`config.mk`:
```
export PLATFORM = ihp-sg13g2
export DESIGN_NAME = digit_scan_ctrl
export DESIGN_NICKNAME = d
export VERILOG_FILES = /design/src/rtl/digit_scan_ctrl.sv
export SDC_FILE = /design/constraint.sdc
export NUM_CORES = 1
export LEC_CHECK = 0
export ABC_CLOCK_PERIOD_IN_PS = 1800
export BUFFER_PORTS_ARGS = -buffer_cell sg13g2_buf_1
export CORE_MARGIN = 24
export CORE_UTILIZATION = 60
export DETAILED_ROUTE_END_ITERATION = 6
export PLACE_DENSITY = 0.81
export RECOVER_POWER = 25
export SYNTH_ARGS = -nofsm -noshare
export SYNTH_HDL_FRONTEND = slang
export SYNTH_SLANG_ARGS = --single-unit
```
`constraint.sdc`:
```
create_clock -name clk -period 1.8 [get_ports clk]
set_input_delay 0.09 -clock clk [delete_from_list [all_inputs] [get_ports clk]]
set_output_delay 0.09 -clock clk [all_outputs]
set_load 0.02 [all_outputs]
```
`src/rtl/digit_scan_ctrl.sv`:
```
// digit_scan_ctrl: multiplexed-display digit scanner.
// Walks a one-hot/one-cold digit-select bus across DIGITS digits with a
// per-digit dwell, optional dead-time blanking, scan direction, per-digit
// enable mask (disabled digits are skipped) and a frame-start strobe.
module digit_scan_ctrl #(
    parameter int DIGITS     = 4,
    parameter int DWELL      = 1000,
    parameter int DEAD       = 0,
    parameter int ACTIVE_LOW = 1
) (
    input  logic                                         clk,
    input  logic                                         rst,
    input  logic                                         enabled,
    input  logic                                         dir,
    input  logic [DIGITS-1:0]                            mask,
    output logic [DIGITS-1:0]                            sel,
    output logic [((DIGITS > 2) ? $clog2(DIGITS) : 1)-1:0] idx,
    output logic                                         frame_start,
    output logic                                         blanking
);

    localparam int IW = (DIGITS > 2) ? $clog2(DIGITS) : 1;
    localparam int DW = (DWELL > 1) ? $clog2(DWELL) : 1;

    localparam logic [DW-1:0]     DWELL_LAST = DW'(DWELL - 1);
    localparam logic [7:0]        DEAD_LAST  = 8'((DEAD > 0) ? DEAD - 1 : 0);
    localparam logic [DIGITS-1:0] ONE        = DIGITS'(1);
    localparam logic [DIGITS-1:0] SEL_RST    = (ACTIVE_LOW != 0) ? ~ONE : ONE;

    typedef enum logic {
        S_SHOW,
        S_DEAD
    } state_t;

    state_t            state_q, state_d;
    logic [DW-1:0]     dwell_q, dwell_d;
    logic [7:0]        dead_q, dead_d;
    logic [IW-1:0]     idx_q, idx_d;
    logic [DIGITS-1:0] sel_q, sel_d;
    logic              fs_q, fs_d;
    logic              blank_q, blank_d;

    logic              advance;
    logic              found;
    logic [IW-1:0]     nxt;
    logic [DIGITS-1:0] act;

    // Timing, next-digit search and registered output values
    always_comb begin
        state_d = state_q;
        dwell_d = dwell_q;
        dead_d  = dead_q;
        idx_d   = idx_q;
        advance = 1'b0;
        fs_d    = 1'b0;
        found   = 1'b0;
        nxt     = idx_q;
        act     = '0;

        if (state_q == S_SHOW) begin
            if (dwell_q == DWELL_LAST) begin
                dwell_d = '0;
                if (DEAD > 0) begin
                    state_d = S_DEAD;
                    dead_d  = '0;
                end else begin
                    advance = 1'b1;
                end
            end else begin
                dwell_d = dwell_q + 1'b1;
            end
        end else begin
            if (dead_q == DEAD_LAST) begin
                advance = 1'b1;
                state_d = S_SHOW;
                dwell_d = '0;
                dead_d  = '0;
            end else begin
                dead_d = dead_q + 1'b1;
            end
        end

        // Search idx+-1 onward in scan direction; step DIGITS lands back on idx
        for (int unsigned k = 1; k <= DIGITS; k++) begin
            int unsigned c;
            if (!dir) c = (int'(idx_q) + k) % DIGITS;
            else      c = (int'(idx_q) + DIGITS - k) % DIGITS;
            if (!found && mask[c]) begin
                found = 1'b1;
                nxt   = IW'(c);
            end
        end

        // A wrap lands at or behind the starting digit in scan direction
        if (advance && found) begin
            idx_d = nxt;
            fs_d  = dir ? (nxt >= idx_q) : (nxt <= idx_q);
        end

        if (state_d == S_SHOW && mask[idx_d]) begin
            act = ONE << idx_d;
        end
        sel_d   = (ACTIVE_LOW != 0) ? ~act : act;
        blank_d = (state_d == S_DEAD) || !mask[idx_d];
    end

    // State and output registers; enabled=0 holds everything but frame_start
    always_ff @(posedge clk) begin
        if (rst) begin
            state_q <= S_SHOW;
            dwell_q <= '0;
            dead_q  <= '0;
            idx_q   <= '0;
            sel_q   <= SEL_RST;
            fs_q    <= 1'b0;
            blank_q <= 1'b0;
        end else if (enabled) begin
            state_q <= state_d;
            dwell_q <= dwell_d;
            dead_q  <= dead_d;
            idx_q   <= idx_d;
            sel_q   <= sel_d;
            fs_q    <= fs_d;
            blank_q <= blank_d;
        end else begin
            fs_q <= 1'b0;
        end
    end

    assign sel         = sel_q;
    assign idx         = idx_q;
    assign frame_start = fs_q;
    assign blanking    = blank_q;

endmodule

```
* After elaboration in Yosys (flattened, before gate mapping)
Cells that the tools add are included.
** Word-level totals
- Bits in registers :: 27
- Bits of input ports :: 8
- Output and inout port bits :: 8
- Logic and storage cells :: 79
** Operators by class
- Add/subtract/negate cells :: 10
- $lt $le $gt $ge :: 7
- Equal/unequal tests :: 2
- Shifts and indexed selects :: 1
- Muxes and demuxes :: 34
- Bitwise logic cells :: 4
- Reduce and logical (&&, ||, !) cells :: 14
** Operators by type and width (count)
- < comparator 32 x 3 -> 1 bit (second input constant) :: 4
- 2-to-1 mux 10 bit :: 3
- 2-to-1 mux 2 bit :: 9
- 2-to-1 mux 1 bit :: 15
- adder 10 x 1 -> 10 bit (second input constant) :: 1
- binary-select mux 1 bit (select 2 bit) :: 5
- equality test 10 bit (second input constant) :: 1
- adder 8 x 1 -> 8 bit (second input constant) :: 1
- logical NOT 8 bit :: 1
- 2-to-1 mux 8 bit :: 1
- logical AND 1 bit :: 5
- adder 2 x 1 -> 2 bit (second input constant) :: 2
- adder 2 bit (second input constant) :: 2
- logical NOT 1 bit :: 4
- 2-to-1 mux 4 bit :: 1
- inverter 4 bit :: 1
- AND reduction 2 bit :: 2
- left shift 1 x 2 -> 4 bit (first input constant) :: 1
- subtractor 2 x 1 -> 2 bit (second input constant) :: 2
- subtractor 2 bit (second input constant) :: 2
- < comparator 2 x 3 -> 1 bit (second input constant) :: 1
- inverter 1 bit :: 3
- OR reduction 3 bit :: 1
- greater-or-equal comparator 2 bit :: 1
- 3 further kinds :: 3

* Longest topological paths before layout
Gate-level depths: netlist (run 1).
- Depth in word-level cells :: 22
- Gate-level depth with buffers :: 10
- Depth with buffers taken out :: 8

* Least setup slack after synthesis (run 1)
Ideal clock, no wire load.
- Path type :: register to register
- Start :: register dwell_q[0]
- End :: register sel_q[1] (netlist: sel[1])
- Setup time :: 0.138 ns
- Arrival time :: 1.361 ns
- Data required time :: 1.662 ns
- Slack :: 0.301 ns
- Cell stages (with the launch flop) :: 9
- Path buffers :: 0
- Period minus slack after synthesis :: 1.499 ns
- Cell sequence :: dfrbpq_1 -> nand3_1 -> nor4_2 -> mux2_2 -> and4_2 -> or2_2 -> a21oi_2 -> o21ai_1 -> nand4_1
** On the way
- Cells in the longest elaborated chain, start to end :: 10
- Elaborated cells between the ends (all ways) :: 11
- Classes of those cells :: eq/ne: 1; shift: 1; mux: 6; bitwise: 1; reduce/logical: 2
** RTL lines
- start, declared :: line 36 : logic [DW-1:0] dwell_q, dwell_d;
- start signal, assigned :: line 119 : dwell_q <= dwell_d;
- equality test 10 bit * :: line 61 : if (dwell_q == DWELL_LAST) begin
- 2-to-1 mux 1 bit * :: line 61
- 2-to-1 mux 1 bit * :: line 60 : if (state_q == S_SHOW) begin
- logical AND 1 bit * :: line 95 : if (advance && found) begin
- 2-to-1 mux 2 bit * :: line 95
- binary-select mux 1 bit (select 2 bit) :: line 100 : if (state_d == S_SHOW && mask[idx_d]) begin
- 2-to-1 mux 1 bit (not written as such) :: line 100
- logical AND 1 bit :: line 100
- 2-to-1 mux 4 bit * :: line 100
- inverter 4 bit * :: line 103 : sel_d = (ACTIVE_LOW != 0) ? ~act : act;
- end signal, assigned :: line 122 : sel_q <= sel_d;
- end, declared :: line 39 : logic [DIGITS-1:0] sel_q, sel_d;
Mark *: on every way between the ends. The rest lies on a longest branch, timed or not. The select of a mux whose other input is x is not followed.
A chain may end at the register's enable or synchronous reset.

* Worst setup path in the final report (run 1)
- Start :: register dwell_q[6]
- End :: register sel_q[0] (netlist: sel[0])
The elaborated chain is that of the path after synthesis.

==> results of run 1 <==
power by group through the flow:
| stage | registers (mW) | logic (mW) | clock network, mW |
|---|---|---|---|
| floorplan | 0.835 | 0.0694 | 0 |
| global placement | 0.832 | 0.0936 | 0 |
| detailed placement | 0.832 | 0.0949 | 0 |
| CTS | 0.821 | 0.0953 | 0.236 |
| global route | 0.822 | 0.110 | 0.262 |
| finish | 0.822 | 0.0976 | 0.226 |
registers in the layout, indices dropped and copies added, names as in the netlist:
| signal | flops |
|---|---|
| blanking | 1 |
| dead_q | 8 |
| dwell_q | 10 |
| frame_start | 1 |
| idx | 2 |
| sel | 4 |
| state_q | 1 |
worst max-delay path, cell delays in order, from the launching register on:
cell,delay [ps]
dfrbpq_1,240
nand4_1,170
nor4_2,200
mux2_2,160
a21oi_1,130
or2_2,190
a221oi_1,170
o21ai_1,80
buf_2,110
a21oi_1,80
metal layers:
metal   vias to the layer above  routed length [um]
Metal1                      943                   -
Metal2                      780                3200
Metal3                       43                2200
Metal4                        0                 184
Metal5                        -                   0
final cells by class:
| cell class | instances | share of cell area |
|---|---|---|
| Clock inverter | 1 | 0.00147 |
| Clock buffer | 5 | 0.0196 |
| Tie cell | 27 | 0.0529 |
| Inverter | 13 | 0.0201 |
| Sequential cell | 27 | 0.357 |
| Timing Repair Buffer | 36 | 0.0710 |
| Multi-Input combinational cell | 185 | 0.478 |
worst max-delay path by stage:
stage | startpoint | end | cells past startpoint | slack, ps
global placement | dwell_q[0]$_SDFFE_PP0P_ | sel[1]$_SDFFE_PP1P_ | 8 | 190
floorplan | dwell_q[0]$_SDFFE_PP0P_ | sel[1]$_SDFFE_PP1P_ | 8 | 300
CTS | dwell_q[0]$_SDFFE_PP0P_ | sel[0]$_SDFFE_PP0P_ | 8 | 70
global route | dwell_q[0]$_SDFFE_PP0P_ | sel[0]$_SDFFE_PP0P_ | 9 | -10
detailed placement | dwell_q[0]$_SDFFE_PP0P_ | sel[3]$_SDFFE_PP1P_ | 8 | 70
finish | dwell_q[6]$_SDFFE_PP0P_ | sel[0]$_SDFFE_PP0P_ | 9 | 130
cell usage after synthesis, types with 10 or more instances:
master    instances  area [um2]
nand4_1          10         109
nor3_1           10        90.7
o21ai_1          16         145
nand3_1          12         109
dfrbpq_1         27        1320
a21oi_1          19         172
nor2_1           39         283
nand2_1          14         102
nor2b_1          10        90.7
a22oi_1          10         108
inv_1            11        59.9
logic make-up after synthesis:
group,share of synthesized area
DFF,0.394
xor gates and xnor gates,0.0389
AOI/OAI and AO/OA,0.162
muxes,0.00594
and+or+nand+nor,0.320
other,0.00216
buffers and inverters,0.0772
metrics by stage:
stage,util,hold slack [ps]
after detailed placement,0.669,324
after global placement,0.669,314
after CTS,0.684,114
after global routing,0.693,114
final,0.693,119
after floorplan,-,230
==> metrics.txt, run 1 <==
total power roughly 1.1 mW; Syn Inst Count roughly 240; remaining antenna violation count after routing 0; DP Worst Slack between 60 and 70 ps; DP Cell Count between 200 and 300; Num CTS Buffers 5; Critical R2R Launch dwell_q[6]$_SDFFE_PP0P_; setup TNS 0 ps; P_int about 0.95 mW; Pwr per Cell Area 309 nW/um2; DIE AREA 15100 um2; Initial Util 0.629; Syn Area/Cell 14.1 um2; via count of the routed design approximately 1.8k; post-DP HPWL 4320 um; PortBufs 15; Post-Route WL around 5600 um; GR Overflow Total 0; P_sw 0.193 mW; most frequent cells in the layout nor2_1, buf_1, dfrbpq_1, tiehi, a21oi_1; Core ar. about 5300 um2; area occupied by multi-input gates between 1500 and 2000 um2; Logic pwr share 0.085; Post-Syn Area around 3400 um2; final slew viol count 0; Layout Nets approximately 300; Metal2 GRT Util 0.143; switching share of total power 0.168; Lkg Pwr ~110 nW; YS warnings 1; sequential-to-total area share from yosys stat 0.394; gpl congestion 0.460; FF+latch count, synth 27; Metal4 Use GR 0.000901; maximum vdd drop about 3.4 mV; Setup WS post-layout 126 ps; clock slew at reported path FFs roughly 50 ps; pin count of the biggest net entering global routing 9; GRT Util Overall 0.0521; Placed Area ~3600 um2; Highest Clock Rate around 0.6 GHz; clock power share 0.197; num rows 19; crit start category register; WP data arrival 1740 ps; clock root cell buf_4; drc violations 0; Hold Fails Final Rpt 0; first-pass GRT wire length about 9400 um; clock sink count 27; GRT busiest layer Metal2; # IOs 16; # setup viols final 0; most common cell after layout, fill and taps aside nor2_1; Max clock buf depth 2; Netlist cell types 33; drt first-iter violations ~130; worst skew pair latency approximately 190 ps; TritonCTS clock tree done; GRT Metal3 Usage 0.0726; Well Taps 0; actual slew at the worst max-slew pin just over 300 ps; setup repair bufs after CTS 0; WHS Path Cells 2; number of hold buffers added after cts 0; post-CTS resize count 0; hold endpoint blanking$_SDFFE_PP0P_; Reg2Reg Capture Point sel[0]$_SDFFE_PP0P_; Reg area about 1300 um2; final instance area roughly 3700 um2; crit end category register; area growth from synthesis to layout 10.3%; Synth Flop Type dfrbpq_1; Finished Layout Cells 294; Via density ~6.0; n_diodes 0; Rel. slew slack 0.876; status complete, no violations; max-fanout violation count 0; WL per Instance 19.0 um; Die Y between 100 and 150 um; CTS H-tree depth 2; register-to-register setup slack ~130 ps; Worst Hold Class input pin to register; Pre-antenna DRT Iters 4; Worst Skew between 1.5 and 2 ps; layout cell share with drive strength beyond 1 0.0510; Hold Startpoint rst; initial antenna violation count 0; WS Path Type register to register; fillers around 280; number of global-route vias before repair 1637; Sequential Power Share 0.718; final worst-path cycle share 0.930; Max FO, Critical Path 6; max_cap viols 0; Data required, critical path roughly 1900 ps; die width approximately 120 um; worst r2r path cells 9; Final Critical Period approximately 1700 ps
No activity file was read; power rests on OpenSTA's default activity.
==> run 2, diff against run 1 <==
--- a/config.mk
+++ b/config.mk
@@ -7,7 +7,6 @@
 export LEC_CHECK = 0
 export ABC_CLOCK_PERIOD_IN_PS = 1800
 export BUFFER_PORTS_ARGS = -buffer_cell sg13g2_buf_1
-export CORE_MARGIN = 24
 export CORE_UTILIZATION = 60
 export DETAILED_ROUTE_END_ITERATION = 6
 export PLACE_DENSITY = 0.81
==> run 2 against run 1 <==
  * Largest cell class unchanged
  * Register-to-register slack about the same
  * Non-clock buffer count grew 3
  * Maximum frequency fell by 0.39%
  * Flip-flop and latch count unchanged
  * Largest power group unchanged
  * Worst setup slack lost 6.6 ps
==> metrics.txt, run 2 (synthesized netlist as in run 1, its figures left out) <==
status complete, no violations; worst r2r path cells 9 (unchanged); clock root cell buf_4; Reg area 1320 um2 (unchanged); # IOs 16 (unchanged); max FFs per register 10 (unchanged); GR Overflow Total 0 (unchanged); Data required, critical path 1870 ps (about the same); Worst Hold Slack 107 ps (-12.3 ps); Hold Fails Final Rpt 0 (unchanged); post-DP HPWL 4130 um (-4.5%); setup TNS 0 ps (unchanged); Lkg Pwr 111 nW (-0.76%); Top reg by flops dwell_q; Via density 5.92 (-1.5%); Die Y 110 um (-11%); Final Critical Period 1680 ps (+6.64 ps); WP data arrival 1750 ps (about the same); Max FO, Critical Path 5 (-1); GRT Util Overall 0.0656 (+0.0135); final slew viol count 0 (unchanged); Core ar. 5340 um2 (unchanged); area occupied by multi-input gates 1770 um2 (unchanged); WL per Instance 18.3 um (-3.7%); final instance area 3730 um2 (+0.59%); pin count of the biggest net entering global routing 9 (unchanged); crit end category register; number of global-route vias before repair 1674 (+2.3%); max-fanout violation count 0 (unchanged); Max clock buf depth 2 (unchanged); Worst Skew 4.96 ps (+3.08 ps); WS Path Type register to register; post-CTS resize count 0 (unchanged); drc violations 0 (unchanged); PortBufs 15 (unchanged); gpl congestion 0.445 (-3.3%); number of hold buffers added after cts 0 (unchanged); remaining antenna violation count after routing 0 (unchanged); Worst Hold Class input pin to register; crit start category register; clock slew at reported path FFs 50 ps (about the same); max_cap viols 0 (unchanged); Well Taps 0 (unchanged); final worst-path cycle share 0.934 (+0.00369); fillers 285 (+1.1%); drt first-iter violations 123 (-6.1%); worst skew pair latency 200 ps (about the same); Highest Clock Rate 0.595 GHz (-0.39%); Rel. slew slack 0.880 (+0.00396); area growth from synthesis to layout 10.9%; Pre-antenna DRT Iters 4 (unchanged); actual slew at the worst max-slew pin 302 ps (-9.93 ps); most frequent cells in the layout nor2_1, buf_1, dfrbpq_1, tiehi, a21oi_1; Initial Util 0.629 (unchanged); # setup viols final 0 (unchanged); setup repair bufs after CTS 0 (unchanged); CTS H-tree depth 2 (unchanged); die width 110 um (-11%); Pwr per Cell Area 308 nW/um2 (-0.32%); num rows 19 (unchanged); WHS Path Cells 2 (unchanged); Post-Route WL 5420 um (-2.7%); final core utilization 0.697 (+0.00407); DIE AREA 12100 um2 (-20%); DP Worst Slack 97.5 ps (+31.6 ps); maximum vdd drop 2.94 mV (-13%); n_diodes 0 (unchanged); layout cell share with drive strength beyond 1 0.0505 (-0.000515); clock sink count 27 (unchanged); TritonCTS clock tree done; Setup WS post-layout 119 ps (-6.64 ps); Placed Area 3580 um2 (+0.20%); initial antenna violation count 0 (unchanged); Num CTS Buffers 5 (unchanged); most common cell after layout, fill and taps aside nor2_1; register-to-register setup slack 120 ps (about the same); first-pass GRT wire length 9270 um (-1.1%); Layout Nets 306 (+0.99%); via count of the routed design 1758 (-0.45%)
## run 2: power by group
part,total (mW),switching (mW),internal [mW]
sequential,0.822,0.00771,0.814
clock,0.229,0.124,0.104
combinational,0.0977,0.0635,0.0341
total,1.15,0.195,0.953
## run 2: per-stage QoR
step,power [mW],std cells
after floorplan,0.904,264
after global placement,0.925,282
after detailed placement,0.926,282
after CTS,1.15,288
after global routing,1.19,297
final,1.15,297
## run 2: final cells by class
class / count / area share
repair buffers: 39 / 0.0764
clock buffers: 5 / 0.0195
multi-input cells: 185 / 0.475
clock inverters: 1 / 0.00146
inverters: 13 / 0.0200
flip-flops and latches: 27 / 0.355
tie cells: 27 / 0.0526
## run 2: worst paths after layout
kind | end | from
max | blanking$_SDFFE_PP0P_ | dwell_q[7]$_SDFFE_PP0P_
min | sel[0]$_SDFFE_PP0P_ | rst
max reg2reg | blanking$_SDFFE_PP0P_ | dwell_q[7]$_SDFFE_PP0P_
min reg2reg | dwell_q[9]$_SDFFE_PP0P_ | dwell_q[9]$_SDFFE_PP0P_
## run 2: worst max-delay path, cell delays in order (launching register included)
cell and delay (ps):
dfrbpq_1 230, nand4_1 180, nor4_2 210, mux2_2 160
a21oi_1 130, or2_2 200, a221oi_1 150, o21ai_1 130
buf_2 120, a21oi_1 60
## run 2: metal layers
metal   track usage  wire (um)  share of wire
Metal3       0.0902       2090           0.39
Metal2        0.183       3070           0.57
Metal4      0.00160        261          0.048
Metal5            0          0              0
